$ cat src/rtl/peak_readout_serializer_pkg.sv
// Shared constants, FSM encoding and helpers for the peak readout serializer.
package peak_readout_serializer_pkg;

   localparam int NP_DEF        = 10;
   localparam int PIXEL_NUM_DEF = 4;
   localparam logic [NP_DEF-1:0] NO_PEAK = {NP_DEF{1'b1}};

   typedef enum logic [0:0] {
      ST_IDLE = 1'b0,
      ST_SEND = 1'b1
   } state_t;

   function automatic logic [7:0] sat_inc8(input logic [7:0] v);
      if (v == 8'hFF) begin
         return v;
      end else begin
         return v + 8'd1;
      end
   endfunction

endpackage

$ cat src/rtl/peak_readout_serializer_if.sv
// Valid/ready beat stream carrying one pixel peak result per transfer.
interface peak_readout_serializer_if #(
   parameter int NP   = 10,
   parameter int IDXW = 2
);
   logic            out_valid;
   logic            out_ready;
   logic [IDXW-1:0] out_pixel;
   logic [NP-1:0]   out_data;
   logic            out_hit;
   logic            out_last;

   modport master (output out_valid, out_pixel, out_data, out_hit, out_last, input out_ready);
   modport slave  (input out_valid, out_pixel, out_data, out_hit, out_last, output out_ready);
endinterface

$ cat src/rtl/peak_readout_serializer_frame_buf.sv
// PIXEL_NUM x NP register bank: load from packed vector, copy from another bank, indexed read.
module peak_readout_serializer_frame_buf #(
   parameter int NP        = 10,
   parameter int PIXEL_NUM = 4,
   parameter int IDXW      = 2
) (
   input  logic                      clk,
   input  logic                      load,
   input  logic [NP*PIXEL_NUM-1:0]   load_vec,
   input  logic                      copy,
   input  logic [NP*PIXEL_NUM-1:0]   copy_vec,
   input  logic [IDXW-1:0]           rd_idx,
   output logic [NP-1:0]             rd_data,
   output logic [NP*PIXEL_NUM-1:0]   contents
);

   logic [NP-1:0] bank_r [PIXEL_NUM];

   // Contents are deliberately not reset; occupancy is tracked by the owner.
   always_ff @(posedge clk) begin
      for (int y = 0; y < PIXEL_NUM; y++) begin
         if (load) begin
            bank_r[y] <= load_vec[y*NP +: NP];
         end else if (copy) begin
            bank_r[y] <= copy_vec[y*NP +: NP];
         end else begin
            bank_r[y] <= bank_r[y];
         end
      end
   end

   // Indexed read and packed view for bank-to-bank copies.
   always_comb begin
      rd_data  = bank_r[rd_idx];
      contents = {(NP*PIXEL_NUM){1'b0}};
      for (int y = 0; y < PIXEL_NUM; y++) begin
         contents[y*NP +: NP] = bank_r[y];
      end
   end

endmodule

$ cat src/rtl/peak_readout_serializer.sv
// Captures completed peak-result frames into a double buffer and streams them out one pixel per beat.
module peak_readout_serializer
   import peak_readout_serializer_pkg::*;
#(
   parameter int NP        = NP_DEF,
   parameter int PIXEL_NUM = PIXEL_NUM_DEF,
   parameter int IDXW      = $clog2(PIXEL_NUM)
) (
   input  logic                      clk,
   input  logic                      res,
   input  logic                      frame_valid,
   input  logic [NP*PIXEL_NUM-1:0]   result,
   peak_readout_serializer_if.master beat,
   output logic                      busy,
   output logic                      overrun,
   input  logic                      clr_overrun,
   output logic [7:0]                drop_cnt
);

   state_t          state_r, state_nxt_s;
   logic            pend_full_r, pend_full_nxt_s;
   logic [IDXW-1:0] rd_ptr_r, rd_ptr_nxt_s;
   logic            act_load_s, act_copy_s, pend_load_s, drop_s;
   logic            act_full_s, xfer_s, last_s, last_xfer_s;
   logic [NP-1:0]   act_data_s;
   logic [NP-1:0]   pend_rd_unused_s;
   logic [NP*PIXEL_NUM-1:0] pend_vec_s, act_vec_unused_s;

   assign act_full_s  = (state_r == ST_SEND);
   assign xfer_s      = act_full_s & beat.out_ready;
   assign last_s      = (rd_ptr_r == IDXW'(PIXEL_NUM-1));
   assign last_xfer_s = xfer_s & last_s;

   peak_readout_serializer_frame_buf #(.NP(NP), .PIXEL_NUM(PIXEL_NUM), .IDXW(IDXW)) u_act (
      .clk(clk), .load(act_load_s), .load_vec(result), .copy(act_copy_s), .copy_vec(pend_vec_s),
      .rd_idx(rd_ptr_r), .rd_data(act_data_s), .contents(act_vec_unused_s)
   );

   peak_readout_serializer_frame_buf #(.NP(NP), .PIXEL_NUM(PIXEL_NUM), .IDXW(IDXW)) u_pend (
      .clk(clk), .load(pend_load_s), .load_vec(result), .copy(1'b0),
      .copy_vec({(NP*PIXEL_NUM){1'b0}}), .rd_idx(rd_ptr_r), .rd_data(pend_rd_unused_s),
      .contents(pend_vec_s)
   );

   // Next-state, buffer steering and drop decision, all from the pre-edge state.
   always_comb begin
      state_nxt_s     = state_r;
      pend_full_nxt_s = pend_full_r;
      rd_ptr_nxt_s    = rd_ptr_r;
      act_load_s      = 1'b0;
      act_copy_s      = 1'b0;
      pend_load_s     = 1'b0;
      drop_s          = 1'b0;
      case (state_r)
         ST_IDLE: begin
            if (frame_valid) begin
               act_load_s   = 1'b1;
               rd_ptr_nxt_s = {IDXW{1'b0}};
               state_nxt_s  = ST_SEND;
            end else begin
               rd_ptr_nxt_s = {IDXW{1'b0}};
            end
         end
         ST_SEND: begin
            if (last_xfer_s) begin
               rd_ptr_nxt_s = {IDXW{1'b0}};
               if (pend_full_r) begin
                  // Pending frame becomes active with no bubble; a new frame refills pending.
                  act_copy_s      = 1'b1;
                  pend_load_s     = frame_valid;
                  pend_full_nxt_s = frame_valid;
               end else if (frame_valid) begin
                  act_load_s = 1'b1;
               end else begin
                  state_nxt_s = ST_IDLE;
               end
            end else begin
               if (xfer_s) begin
                  rd_ptr_nxt_s = rd_ptr_r + IDXW'(1);
               end else begin
                  rd_ptr_nxt_s = rd_ptr_r;
               end
               if (frame_valid && !pend_full_r) begin
                  pend_load_s     = 1'b1;
                  pend_full_nxt_s = 1'b1;
               end else if (frame_valid) begin
                  drop_s = 1'b1;
               end else begin
                  drop_s = 1'b0;
               end
            end
         end
         default: begin
            state_nxt_s = ST_IDLE;
         end
      endcase
   end

   // State, pointer, occupancy and drop bookkeeping.
   always_ff @(posedge clk) begin
      if (res) begin
         state_r     <= ST_IDLE;
         pend_full_r <= 1'b0;
         rd_ptr_r    <= {IDXW{1'b0}};
         busy        <= 1'b0;
         overrun     <= 1'b0;
         drop_cnt    <= 8'd0;
      end else begin
         state_r     <= state_nxt_s;
         pend_full_r <= pend_full_nxt_s;
         rd_ptr_r    <= rd_ptr_nxt_s;
         busy        <= (state_nxt_s == ST_SEND) | pend_full_nxt_s;
         if (drop_s) begin
            overrun  <= 1'b1;
            drop_cnt <= sat_inc8(drop_cnt);
         end else if (clr_overrun) begin
            overrun  <= 1'b0;
         end else begin
            overrun  <= overrun;
         end
      end
   end

   // Beat fields decode the registered active entry; idle outputs read as zero.
   always_comb begin
      beat.out_valid = act_full_s;
      if (act_full_s) begin
         beat.out_pixel = rd_ptr_r;
         beat.out_data  = act_data_s;
         beat.out_hit   = (act_data_s != {NP{1'b1}});
         beat.out_last  = last_s;
      end else begin
         beat.out_pixel = {IDXW{1'b0}};
         beat.out_data  = {NP{1'b0}};
         beat.out_hit   = 1'b0;
         beat.out_last  = 1'b0;
      end
   end

endmodule

$ cat src/flat_wrapper.sv
// flat-port wrapper written by rule: the top's interface ports become plain ports
module peak_readout_serializer_flat import peak_readout_serializer_pkg::*;
#(
   parameter int NP        = NP_DEF,
   parameter int PIXEL_NUM = PIXEL_NUM_DEF,
   parameter int IDXW      = $clog2(PIXEL_NUM)
)
  (clk, res, frame_valid, result, busy, overrun, clr_overrun, drop_cnt, beat_out_valid, beat_out_pixel, beat_out_data, beat_out_hit, beat_out_last, beat_out_ready);
  peak_readout_serializer_if #(.NP(NP), .IDXW(IDXW)) beat_i ();
  input  logic clk;
  input  logic res;
  input  logic frame_valid;
  input  logic [NP*PIXEL_NUM-1:0] result;
  output logic busy;
  output logic overrun;
  input  logic clr_overrun;
  output logic [7:0] drop_cnt;
  output wire logic [$bits(beat_i.out_valid)-1:0] beat_out_valid;
  output wire logic [$bits(beat_i.out_pixel)-1:0] beat_out_pixel;
  output wire logic [$bits(beat_i.out_data)-1:0] beat_out_data;
  output wire logic [$bits(beat_i.out_hit)-1:0] beat_out_hit;
  output wire logic [$bits(beat_i.out_last)-1:0] beat_out_last;
  input wire logic [$bits(beat_i.out_ready)-1:0] beat_out_ready;
  assign beat_out_valid = beat_i.out_valid;
  assign beat_out_pixel = beat_i.out_pixel;
  assign beat_out_data = beat_i.out_data;
  assign beat_out_hit = beat_i.out_hit;
  assign beat_out_last = beat_i.out_last;
  assign beat_i.out_ready = beat_out_ready;
  peak_readout_serializer #(.NP(NP), .PIXEL_NUM(PIXEL_NUM), .IDXW(IDXW)) u_core (.clk(clk), .res(res), .frame_valid(frame_valid), .result(result), .beat(beat_i), .busy(busy), .overrun(overrun), .clr_overrun(clr_overrun), .drop_cnt(drop_cnt));
endmodule
$ cat config.mk
export PLATFORM = asap7
export DESIGN_NAME = peak_readout_serializer_flat
export DESIGN_NICKNAME = d
export VERILOG_FILES = /design/src/rtl/peak_readout_serializer_pkg.sv /design/src/rtl/peak_readout_serializer_if.sv /design/src/rtl/peak_readout_serializer_frame_buf.sv /design/src/rtl/peak_readout_serializer.sv /design/src/flat_wrapper.sv
export SDC_FILE = /design/constraint.sdc
export NUM_CORES = 1
export LEC_CHECK = 0
export ABC_AREA = 1
export BUFFER_PORTS_ARGS = -buffer_cell BUFx2_ASAP7_75t_R
export CAP_MARGIN = 25
export CORE_UTILIZATION = 55
export CORNER = BC
export CTS_CLUSTER_DIAMETER = 10
export DETAILED_ROUTE_END_ITERATION = 8
export PLACE_DENSITY_LB_ADDON = 0.2
export SYNTH_ARGS = -nofsm -noshare
export SYNTH_HDL_FRONTEND = slang
export SYNTH_SLANG_ARGS = --single-unit
$ cat constraint.sdc
# times in ps, capacitances in fF
create_clock -name clk -period 620 [get_ports clk]
set_clock_uncertainty 15 [all_clocks]
set_input_delay 93 -clock clk [delete_from_list [all_inputs] [get_ports clk]]
set_output_delay 93 -clock clk [all_outputs]
set_load 5 [all_outputs]
## After elaboration in Yosys (flattened, before gate mapping)

Memory sizes are Yosys's and may differ from the RTL's. A register that Yosys moved wholly into a read port is not among the register bits.
Index checks and enable logic that the tools add are counted.

- Input port bits: 45
- Output and inout bits: 25
- Logic and storage cells: 91
- Memories kept: 2
- Register bits: 14
- Memory bits (writable): 80

Memories:

| memory | words | width | rd ports | clocked after Yosys merged registers in | wr ports | RTL line | RTL |
|---|---|---|---|---|---|---|---|
| u_core.u_act.bank_r | 4 | 10 | 1 | 1 | 4 | peak_readout_serializer_frame_buf.sv:17 | `logic [NP-1:0] bank_r [PIXEL_NUM];` |
| u_core.u_pend.bank_r | 4 | 10 | 4 | 0 | 4 | peak_readout_serializer_frame_buf.sv:17 |  |

- Add/subtract/negate cells: 2
- Bitwise logic cells: 17
- Multiplexer cells: 54
- Reductions and logical operators: 5
- Equal/unequal tests: 5

Operator list:

| operator | number |
|---|---|
| 10-bit two-way mux | 13 |
| 1-bit two-way mux | 33 |
| 1-bit bitwise OR | 13 |
| 2-bit two-way mux | 5 |
| 10-bit != test (second input constant) | 1 |
| 8-bit by 1-bit adder with 8-bit output (second input constant) | 1 |
| 8-bit == test (second input constant) | 1 |
| 1-bit case mux with 2 select lines | 2 |
| 2-bit case mux with 2 select lines | 1 |
| 2-bit AND reduction | 2 |
| 3-bit != test (second input constant) | 1 |
| 2-bit by 1-bit adder with 2-bit output (second input constant) | 1 |
| 1-bit bitwise AND | 2 |
| 2-bit == test (second input constant) | 1 |
| 1-bit inverter | 2 |
| 2-bit nonzero test | 1 |
| 1-bit logical AND | 1 |
| 1-bit logical NOT | 1 |
| 0-bit != test | 1 |

## Longest topological paths before layout

Gate-level depths: netlist of run 1.

- Depth after elaboration: 9
- Gate-level depth with buffers: 10
- Depth with buffers taken out: 8

## By module

Synthesis of run 1 repeated with hierarchy kept, for this count alone.

- Cell total of the unflattened synthesis: 783
- Area, all modules: 92.000 µm²

Modules (own cells, without submodules):

| module | cells an instance | times used | seq. area each (µm²) | area an instance (µm²) |
|---|---|---|---|---|
| peak_readout_serializer_frame_buf | 332 | 2 | 11.664 | 38.593 |
| peak_readout_serializer | 119 | 1 | 4.082 | 14.813 |

## Worst setup path after synthesis of run 1

OpenSTA, ideal clock, no wires.

- Path type: reg-to-output
- Start point: reg with a tool-made name
- End point: out beat_out_hit
- Data arrival time: 152.0 ps
- Required time: 512.0 ps
- Buffers on the path: 1
- Stages on the path, launching flop included: 9
- Path slack: 360.0 ps
- Path through: DFFHQNx1 BUFx2 INVx1 OAI21x1 NOR2x1 NOR2x1 NAND2x1 NOR3x1 AOI21x1

RTL lines:

| what | RTL line | RTL |
|---|---|---|
| end, declared | flat_wrapper.sv:21 | `output wire logic [$bits(beat_i.out_hit)-1:0] beat_out_hit;` |

==> impl_metrics.csv, run 1 <==
group,metric,value,unit
sta,rsz0062_at_grt,"no",
synthesis,synth_cell_types,23,
finish,area_growth,7.591,%
detailed_routing,drt_iter0_drc,66,
worst_setup_path,cp_common_cell,"OAI21x1",
die,num_rows,44,
finish,nets,709,
worst_setup_path,start_kind,"flop",
worst_setup_path,critPathMaxStageDelay,51,ps
die,die_w,14.21,microns
worst_setup_path,critPathKind,"reg2out",
sta,whs,23.27,ps
worst_setup_path,path_buf_inv,3,
global_routing,grt_overflow,0,
detailed_routing,m4WireLength,95,microns
run,drv_cap,0,
global_routing,grt_pass1_wl,2278,microns
cts,htreeDepth,3,
detailed_routing,vias_per_cell,6.687,
die,io_pins,70,
sta,fmax,2.567,GHz
sta,worst_pin_slew,198.5,ps
cts,cts_setup_buffers,0,
sta,final_max_slew_viol_count,0,
synthesis,synth_common_cells,"NOR2x1, DFFHQNx1, INVx1",
detailed_routing,wl_per_cell,1.797,microns
synthesis,synth.area.top_cells,"DFFHQNx1, NOR2x1, AOI211x1",
cts,clk_pin_slew,20,ps
detailed_routing,drcViolationCount,0,
synthesis,syn_inst,621,
synthesis,synth_most_common_cell,"NOR2x1",
synthesis,synth_flop_cell,"DFFHQNx1",
global_routing,first_global_vias,4967,
power,p_per_area,6484,nW/um^2
sta,period_share,0.6283,
sta,finalSetupTns,0,ps
worst_setup_path,worst_ep_arrival_time,282,ps
synthesis,synth_largest_area_cell,"DFFHQNx1",
placed_design,place_hpwl,1015,microns
placed_design,io_buffers,69,
detailed_routing,dr_total_vias,5062,
die,fp.dieH,14.21,microns
worst_setup_path,critPathRequiredTime,512,ps
cts,ctsResizeCount,0,
sta,setup_viol,0,
worst_setup_path,setup.worst_path.end_class,"primary output",
detailed_routing,drt-m2-wl,564,microns
global_routing,grt_usage,0.08833,
synthesis,syn_nets,666,
die,coreArea,144.3,sq um
cts,cts_tree,"done",
worst_setup_path,ff2ff_setup_slack,258,ps
sta,slew_headroom,0.3798,
detailed_routing,postRouteAntennaNets,0,
synthesis,ys_seq_area_frac,0.3413,
cts,cts_buffers,9,
placed_design,dpl-instance-area,86.68,sq um
cts,cts_root_buffer,"BUFx4",
cts,cts.sinks,96,
detailed_routing,wirelength,1360,microns
synthesis,yosys_warnings,1,
worst_setup_path,cp_top_family,"buffers and inverters",
detailed_routing,wl_m3,655,microns
die,dieArea,202.0,sq um
min_path,hp-class,"reg2reg",
cts,clock_latency,48,ps
power,vdd_drop_max,1.662,mV
sta,post-route-min-period,389.6,ps
finish,n_antenna_cell,0,
detailed_routing,first_pass_iters,4,
synthesis,ys_async_sr_fraction,0,
sta,hold_viol,0,
power,leakage,44.57,nW
run_status,run_status,"finished clean",
die,start_util,0.5682,
cts,clockBufferDepth,2,
synthesis,ys_seq_elements,96,
synthesis,avgSynthCellArea,0.1321,sq um
worst_setup_path,worstPathCellList,"BUFx3 > INVx1 > NOR2x1 > OAI21x1 > OAI21x1 > NAND2x1 > NOR3x1 > AOI21x1 > BUFx2",
finish,drive_gt1_frac,0.1898,
finish,stdcell_area,88.24,sq um
synthesis,netlist_area,82.01,sq um
global_routing,grt_max_degree,49,
synthesis,yosysTopAreaCellShare,0.3413,
worst_setup_path,crit_slowest_cell,"INVx1",
placed_design,gp_congestion,0.5429,
worst_setup_path,path_max_fanout,31,
cts,hold_buffers,0,
per-stage QoR:
step / total power [W] / instances / util / setup slack (ps)
3_3_place_gp: 0.0004492 / 739 / 0.5981 / 206.2
4_1_cts: 0.0005757 / 757 / 0.6113 / 232.3
6_report: 0.0005722 / 757 / 0.6113 / 230.4
3_5_place_dp: 0.0004528 / 741 / 0.6005 / 203.9
2_1_floorplan: 0.0004297 / 621 / - / 360.0
5_1_grt: 0.0005900 / 757 / 0.6113 / 216.0
placed cells by master (no fill, tap or decap), drive strengths merged, types with 2 or more instances in the layout:
cell / count
AOI211: 43
AO21: 15
NAND3: 2
NAND2: 60
OA21: 5
BUF: 94
XOR2: 4
NOR2: 114
OAI21: 53
NOR3: 43
INV: 63
DFFHQN: 96
AND2: 18
AOI21: 53
OAI22: 4
routing by layer:
metal	GRT usage	vias up	part of all wire
M7	0	-	0
M3	0.1663	200	0.48
M1	-	2111	-
M5	0.03054	0	0.032
M6	0	0	0
M4	0.02486	50	0.070
M2	0.2099	2701	0.41
worst reg2reg max path, stage delays in order (launching register included):
cell and delay, ps:
DFFHQNx1 69, NOR2x2 25, NAND2x1 14, NOR2x1 16
NAND2x2 57, INVx2 11, BUFx3 40, AOI21x1 27
BUFx3 41, NOR2x1 26, NOR2x1 11
sequential cells by signal (all words and copies together), names as in the netlist, named ones only:
register               count
u_core.busy                1
u_core.beat.out_valid      1
u_core.rd_ptr_r            2
u_core.drop_cnt            8
u_core.u_pend.bank_r      40
u_core.u_act.bank_r       40
u_core.overrun             1
u_core.pend_full_r         1
path summary, 6_finish.rpt:
kind | start | end | cells after the start
min reg2reg | u_core.u_pend.bank_r[2][6] | u_core.u_pend.bank_r[2][6] | 1
min | u_core.u_pend.bank_r[2][6] | u_core.u_pend.bank_r[2][6] | 1
max | flop | beat_out_hit | 9
max reg2reg | u_core.beat.out_valid | u_core.u_act.bank_r[3][4] | 10
final cells by class:
cell class | instances | area [sq um]
inverters | 61 | 2.683
multi-input cells | 416 | 47.27
fillers | 762 | 56.10
well taps | 88 | 2.566
clock inverters | 2 | 0.1458
clock buffers | 14 | 1.414
flip-flops and latches | 96 | 27.99
repair buffers | 80 | 6.167
cell families (layout without fill, tap and decap cells):
kind of cell,Yosys count,in the layout,share of synthesized area
simple gates,238,238,0.2953
buf+inv,109,157,0.08231
flops,96,96,0.3413
xor+xnor,4,4,0.007822
compound gates,174,174,0.2732
power breakdown:
| group | leakage [nW] | internal (W) | switching [W] |
|---|---|---|---|
| combinational | 29.3 | 0.0000509 | 0.0000783 |
| clock | 1.13 | 0.0000522 | 0.0000773 |
| sequential | 14.2 | 0.000284 | 0.0000295 |
| total | 44.6 | 0.000387 | 0.000185 |
(Power assumes the default switching activity.)
==> run 2: changes to the inputs <==
==> constraint.sdc (replaced) <==
# times in ps, capacitances in fF
create_clock -name clk -period 370 [get_ports clk]
set_clock_uncertainty 15 [all_clocks]
set_input_delay 55.5 -clock clk [delete_from_list [all_inputs] [get_ports clk]]
set_output_delay 55.5 -clock clk [all_outputs]
set_load 5 [all_outputs]
==> run 2 against run 1 <==
- combinational power is 66% higher
- worst setup slack got worse by 190 ps
- cell count is 0.26% higher
- register-to-register slack lost 180 ps
- power up 69%
- core utilization grew 0.25 points
- critical path type unchanged
- clock-buffer cell count shrank 1
- first-iteration DRC count shrank 4.5%
- largest cell class unchanged
- critical endpoint unchanged
- flip-flop and latch count unchanged
- routed wire length down 0.59%
- via count grew 1.1%
==> impl_metrics.csv, run 2 (synthesized netlist as in run 1, its figures left out) <==
group,metric,value,unit
power,p_per_area,10910,nW/um^2
placed_design,gp_congestion,0.5522,
placed_design,dpl-instance-area,87.00,sq um
worst_setup_path,r2r_end,"u_core.u_act.bank_r[2][8]",
cts,hold_buffers,0,
worst_setup_path,critPathRequiredTime,300,ps
worst_setup_path,rr_worst_depth,8,
cts,cts_setup_buffers,0,
power,sequentialPowerShare,0.544,
sta,finalSetupTns,0,ps
detailed_routing,wl_per_cell,1.781,microns
finish,final_cell_mix,"NOR2x1, DFFHQNx1, BUFx2",
global_routing,grt_overflow,0,
die,dieArea,202.0,sq um
cts,cts.sinks,96,
finish,stdcell_area,88.60,sq um
sta,period_share,0.8936,
worst_setup_path,crit_end,"beat_out_hit",
power,p_comb_frac,0.221,
die,fp.dieH,14.21,microns
finish,largestRegisters,"u_core.u_act.bank_r x40, u_core.u_pend.bank_r x40, u_core.drop_cnt x8",
finish,drive_gt1_frac,0.1923,
die,io_pins,70,
cts,cts_buffers,9,
sta,rsz0062_at_grt,"no",
placed_design,place_hpwl,1021,microns
detailed_routing,drt_iter0_drc,63,
worst_setup_path,ff2ff_setup_slack,76,ps
worst_setup_path,setup.worst_path.end_class,"primary output",
global_routing,grt_pass1_wl,2258,microns
power,p_int,0.0006547,W
detailed_routing,first_pass_iters,3,
sta,worst_pin_slew,135.4,ps
detailed_routing,wirelength,1352,microns
power,switching_share,0.3227,
placed_design,place_inst,744,
die,start_util,0.5682,
sta,final_max_slew_viol_count,0,
cts,clock_latency,50,ps
cts,cts_root_buffer,"BUFx4",
sta,slew_headroom,0.5768,
cts,ctsResizeCount,0,
finish,final_cell_count_no_fill,759,
die,num_rows,44,
cts,cts_tree,"done",
detailed_routing,vias_per_cell,6.746,
sta,hold_viol,0,
sta,whs,4.143,ps
finish,nets,712,
detailed_routing,drcViolationCount,0,
die,coreArea,144.3,sq um
min_path,hp-class,"in2reg",
global_routing,first_global_vias,5037,
sta,post-route-min-period,330.6,ps
global_routing,grt_max_degree,44,
worst_setup_path,critPathKind,"reg2out",
finish,n_fill_cell,769,
sta,setup_viol,0,
placed_design,preCtsSetupSlack,81.11,ps
finish,layout_commonest_cell,"NOR2x1",
power,leakage,45.40,nW
detailed_routing,dr_total_vias,5120,
cts,clockBufferDepth,2,
global_routing,grt_usage,0.08741,
power,pwr-share-clk,0.235,
power,vdd_drop_max,2.911,mV
worst_setup_path,path_max_fanout,10,
detailed_routing,postRouteAntennaNets,0,
run_status,run_status,"finished clean",
finish,area_growth,8.035,%
placed_design,io_buffers,69,
worst_setup_path,worst_ep_arrival_time,260,ps
worst_setup_path,start_kind,"flop",
cts,htreeDepth,3,
run,drv_cap,0,
sta,fmax,3.024,GHz
power,p_sw,0.0003120,W
finish,n_antenna_cell,0,
sta,setup_slack,39.36,ps
die,die_w,14.21,microns
cts,clk_pin_slew,21,ps
worst_setup_path,r2r_start,"u_core.beat.out_valid",
==> run 2: power groups by stage <==
stage | Sequential (W) | Combinational (W) | Clock, W
floorplan | 0.000535 | 0.000185 | 0
global placement | 0.000540 | 0.000212 | 0
detailed placement | 0.000541 | 0.000215 | 0
CTS | 0.000527 | 0.000216 | 0.000229
global route | 0.000530 | 0.000226 | 0.000240
finish | 0.000526 | 0.000214 | 0.000227
==> run 2: layout make-up <==
type,instances,area [sq um],share of cell area
timing repair buffer,83,6.488,0.07323
clock inverter,2,0.1458,0.001646
multi-input combinational,416,47.27,0.5335
inverter,61,2.683,0.03028
sequential,96,27.99,0.3159
tap,88,2.566,0.02896
clock buffer,13,1.458,0.01646
==> run 2: worst min path at each step <==
stage / endpoint / startpoint / slack (ps) / depth (start not counted)
finish: u_core.drop_cnt[7] / res / 4 / 2
global route: u_core.drop_cnt[7] / res / 3 / 2
CTS: u_core.drop_cnt[7] / res / 3 / 2
detailed placement: u_core.u_pend.bank_r[1][3] / u_core.u_pend.bank_r[1][3] / 24 / 1
global placement: u_core.u_pend.bank_r[2][7] / u_core.u_pend.bank_r[2][7] / 23 / 1
floorplan: u_core.u_pend.bank_r[0][0] / u_core.u_pend.bank_r[0][0] / 23 / 1
==> run 2: metrics by stage <==
| step | power (W) | utilization |
|---|---|---|
| detailed placement | 0.0007568 | 0.6027 |
| finish | 0.0009667 | 0.6138 |
| global placement | 0.0007523 | 0.6027 |
| global route | 0.0009963 | 0.6138 |
| CTS | 0.0009713 | 0.6138 |
| floorplan | 0.0007199 | - |
==> run 2: worst max-delay path: stages (launching register included) <==
cell	delay, ps
DFFHQNx1	64
INVx1	46
NOR2x1	16
OAI21x1	13
OAI21x1	11
NAND2x1	11
NOR3x1	14
AOI21x1	10
BUFx2	23
==> run 2: per-layer routing <==
| layer | wire length, microns | part of all wire | up-vias | GRT usage |
|---|---|---|---|---|
| M2 | 559 | 0.41 | 2759 | 0.2039 |
| M5 | 47 | 0.035 | 0 | 0.03158 |
| M3 | 644 | 0.48 | 199 | 0.1649 |
| M7 | 0 | 0 | - | 0 |
| M6 | 0 | 0 | 0 | 0 |
| M1 | - | - | 2116 | - |
| M4 | 101 | 0.075 | 46 | 0.02706 |
==> run 3: changes to the inputs <==
--- a/config.mk
+++ b/config.mk
@@ -5,9 +5,9 @@
 export SDC_FILE = /design/constraint.sdc
 export NUM_CORES = 1
 export LEC_CHECK = 0
-export ABC_AREA = 1
 export BUFFER_PORTS_ARGS = -buffer_cell BUFx2_ASAP7_75t_R
 export CAP_MARGIN = 25
+export CORE_MARGIN = 0.75
 export CORE_UTILIZATION = 55
 export CORNER = BC
 export CTS_CLUSTER_DIAMETER = 10
==> run 3 against run 2 <==
- synthesized cell count down 22%
- area after synthesis down 20%
- combinational power down 12%
- core utilization up 0.77 points
- fmax down 1.6%
- sequential share of layout area up 6.8 points
- worst hold slack better by 1.2 ps
- critical endpoint unchanged
- largest cell class unchanged
- largest power group unchanged
==> impl_metrics.csv, run 3 <==
group,metric,value,unit
die,fp.dieH,12.41,microns
worst_setup_path,ff2ff_setup_slack,71,ps
finish,n_antenna_cell,0,
min_path,worstHoldStart,"result[20]",
synthesis,synth_cell_types,26,
cts,cts_tree,"done",
sta,rsz0062_at_grt,"no",
power,leakage,43.54,nW
worst_setup_path,cp_top_family,"simple AND/OR/NAND/NOR gates",
cts,cts_buffers,9,
synthesis,syn_inst,487,
sta,period_share,0.9080,
die,coreArea,117.2,sq um
synthesis,synth.area.top_cells,"DFFHQNx1, NAND2x1, OA211x2",
placed_design,place_hpwl,781.3,microns
sta,hold_viol,0,
power,vdd_drop_max,6.293,mV
finish,nets,586,
synthesis,yosys_warnings,1,
placed_design,io_buffers,69,
worst_setup_path,critPathRequiredTime,300,ps
worst_setup_path,path_max_fanout,40,
detailed_routing,drcViolationCount,0,
die,start_util,0.5581,
synthesis,yosysTopAreaCellShare,0.4279,
global_routing,first_global_vias,3977,
cts,ctsResizeCount,0,
cts,htreeDepth,3,
cts,clock_latency,49,ps
power,p_per_area,14000,nW/um^2
run,drv_cap,0,
run_status,run_status,"finished clean",
worst_setup_path,crit_slowest_cell,"DFFHQNx1",
synthesis,synth_flop_cell,"DFFHQNx1",
sta,whs,5.294,ps
placed_design,gp_congestion,0.5756,
sta,slew_headroom,0.4037,
detailed_routing,dr_total_vias,4357,
synthesis,avgSynthCellArea,0.1343,sq um
synthesis,netlist_area,65.42,sq um
worst_setup_path,start_kind,"flop",
worst_setup_path,worstPathCellList,"BUFx3 > NAND2x1 > OA211x2 > OAI22x1 > OR5x1 > OA21x2 > BUFx2",
placed_design,dpl-instance-area,70.29,sq um
sta,worst_pin_slew,190.8,ps
sta,final_max_slew_viol_count,0,
cts,clk_pin_slew,21,ps
min_path,hold_depth,2,
synthesis,ys_async_sr_fraction,0,
die,io_pins,70,
finish,area_growth,11.37,%
global_routing,grt_overflow,0,
global_routing,grt_pass1_wl,1789,microns
synthesis,synth_common_cells,"NAND2x1, DFFHQNx1, OA211x2",
cts,hold_buffers,0,
cts,cts_setup_buffers,0,
detailed_routing,postRouteAntennaNets,0,
cts,clockBufferDepth,2,
sta,post-route-min-period,335.9,ps
worst_setup_path,r2r_start,"u_core.beat.out_valid",
detailed_routing,vias_per_cell,6.960,
worst_setup_path,rr_worst_depth,4,
synthesis,synth_most_common_cell,"NAND2x1",
detailed_routing,first_pass_iters,4,
min_path,holdPathEnd,"u_core.u_pend.bank_r[2][0]",
detailed_routing,wl_per_cell,1.746,microns
cts,cts_root_buffer,"BUFx4",
placed_design,preCtsSetupSlack,89.88,ps
worst_setup_path,setup.worst_path.end_class,"primary output",
sta,finalSetupTns,0,ps
synthesis,ys_seq_area_frac,0.4279,
global_routing,grt_usage,0.09089,
min_path,hp-class,"in2reg",
worst_setup_path,path_buf_inv,2,
synthesis,synth_largest_area_cell,"DFFHQNx1",
worst_setup_path,r2r_end,"u_core.u_act.bank_r[2][6]",
synthesis,ys_seq_elements,96,
detailed_routing,wirelength,1093,microns
global_routing,grt_max_degree,81,
sta,setup_viol,0,
finish,final_cell_mix,"NAND2x1, DFFHQNx1, BUFx2",
finish,layout_commonest_cell,"NAND2x1",
finish,largestRegisters,"u_core.u_act.bank_r x40, u_core.u_pend.bank_r x40, u_core.drop_cnt x8",
worst_setup_path,critPathKind,"reg2out",
detailed_routing,drt_iter0_drc,113,
finish,drive_gt1_frac,0.3883,
sta,setup_slack,34.06,ps
die,dieArea,153.9,sq um
worst_setup_path,worst_ep_arrival_time,265,ps
finish,stdcell_area,72.86,sq um
die,die_w,12.41,microns
cts,cts.sinks,96,
die,num_rows,40,
worst_setup_path,critPathMaxStageDelay,37,ps
sta,fmax,2.977,GHz
synthesis,syn_nets,532,
## run 3: cell count changes after synthesis, moves of 7 or more
cell / before / now
OR3x1: 0 / 7
AOI21x1: 53 / 42
BUFx2: 37 / 23
OA21x2: 5 / 45
OA211x2: 1 / 62
AO21x1: 15 / 2
AND2x2: 18 / 2
NOR3x1: 43 / 0
NOR2x1: 113 / 23
NAND2x1: 59 / 103
AOI211x1: 43 / 0
INVx1: 60 / 41
OAI21x1: 53 / 3
## run 3: where the power goes
part	switching, W	leakage, nW	internal [W]	total, W
logic	0.0000848	27.1	0.000103	0.000188
registers	0.0000451	14.2	0.000473	0.000518
clock network	0.000133	2.28	0.000180	0.000314
## run 3: kinds of logic after synthesis
family          Yosys count  share of synthesized area
compound gates          158                     0.2739
xor+xnor                  3                   0.007355
flops                    96                     0.4279
buf+inv                  75                    0.07934
fa+ha+maj                 1                   0.002006
simple gates            154                     0.2095
## run 3: how the worst max path moves through the flow
stage	from	end	depth (start not counted)
floorplan	flop	beat_out_hit	6
global placement	beat_out_ready	u_core.u_pend.bank_r[2][5]	7
detailed placement	u_core.beat.out_valid	u_core.u_pend.bank_r[2][3]	7
CTS	flop	beat_out_hit	7
global route	flop	beat_out_hit	7
finish	flop	beat_out_hit	7
## run 3: metrics by stage
| step | total power [W] | utilization | instances |
|---|---|---|---|
| final | 0.001020 | 0.6215 | 626 |
| after global routing | 0.001048 | 0.6215 | 626 |
| after CTS | 0.001025 | 0.6215 | 626 |
| after detailed placement | 0.0007206 | 0.5996 | 610 |
| after global placement | 0.0007174 | 0.5996 | 610 |
| after floorplan | 0.0006900 | - | 487 |
## run 3: final cells by class
type	count	area, sq um
Clock buffer	15	2.493
Clock inverter	1	0.07290
Fill cell	614	44.37
Inverter	41	1.793
Multi-Input combinational cell	316	32.27
Sequential cell	96	27.99
Tap cell	80	2.333
Timing Repair Buffer	77	5.905
## run 3: metal layers
metal  global-route usage  routed length (microns)  share of wire
M4                0.02686                      100          0.091
M5                0.03760                       38          0.035
M6                      0                        0              0
M3                 0.1654                      506           0.46
M7                      0                        0              0
M2                 0.2193                      448           0.41
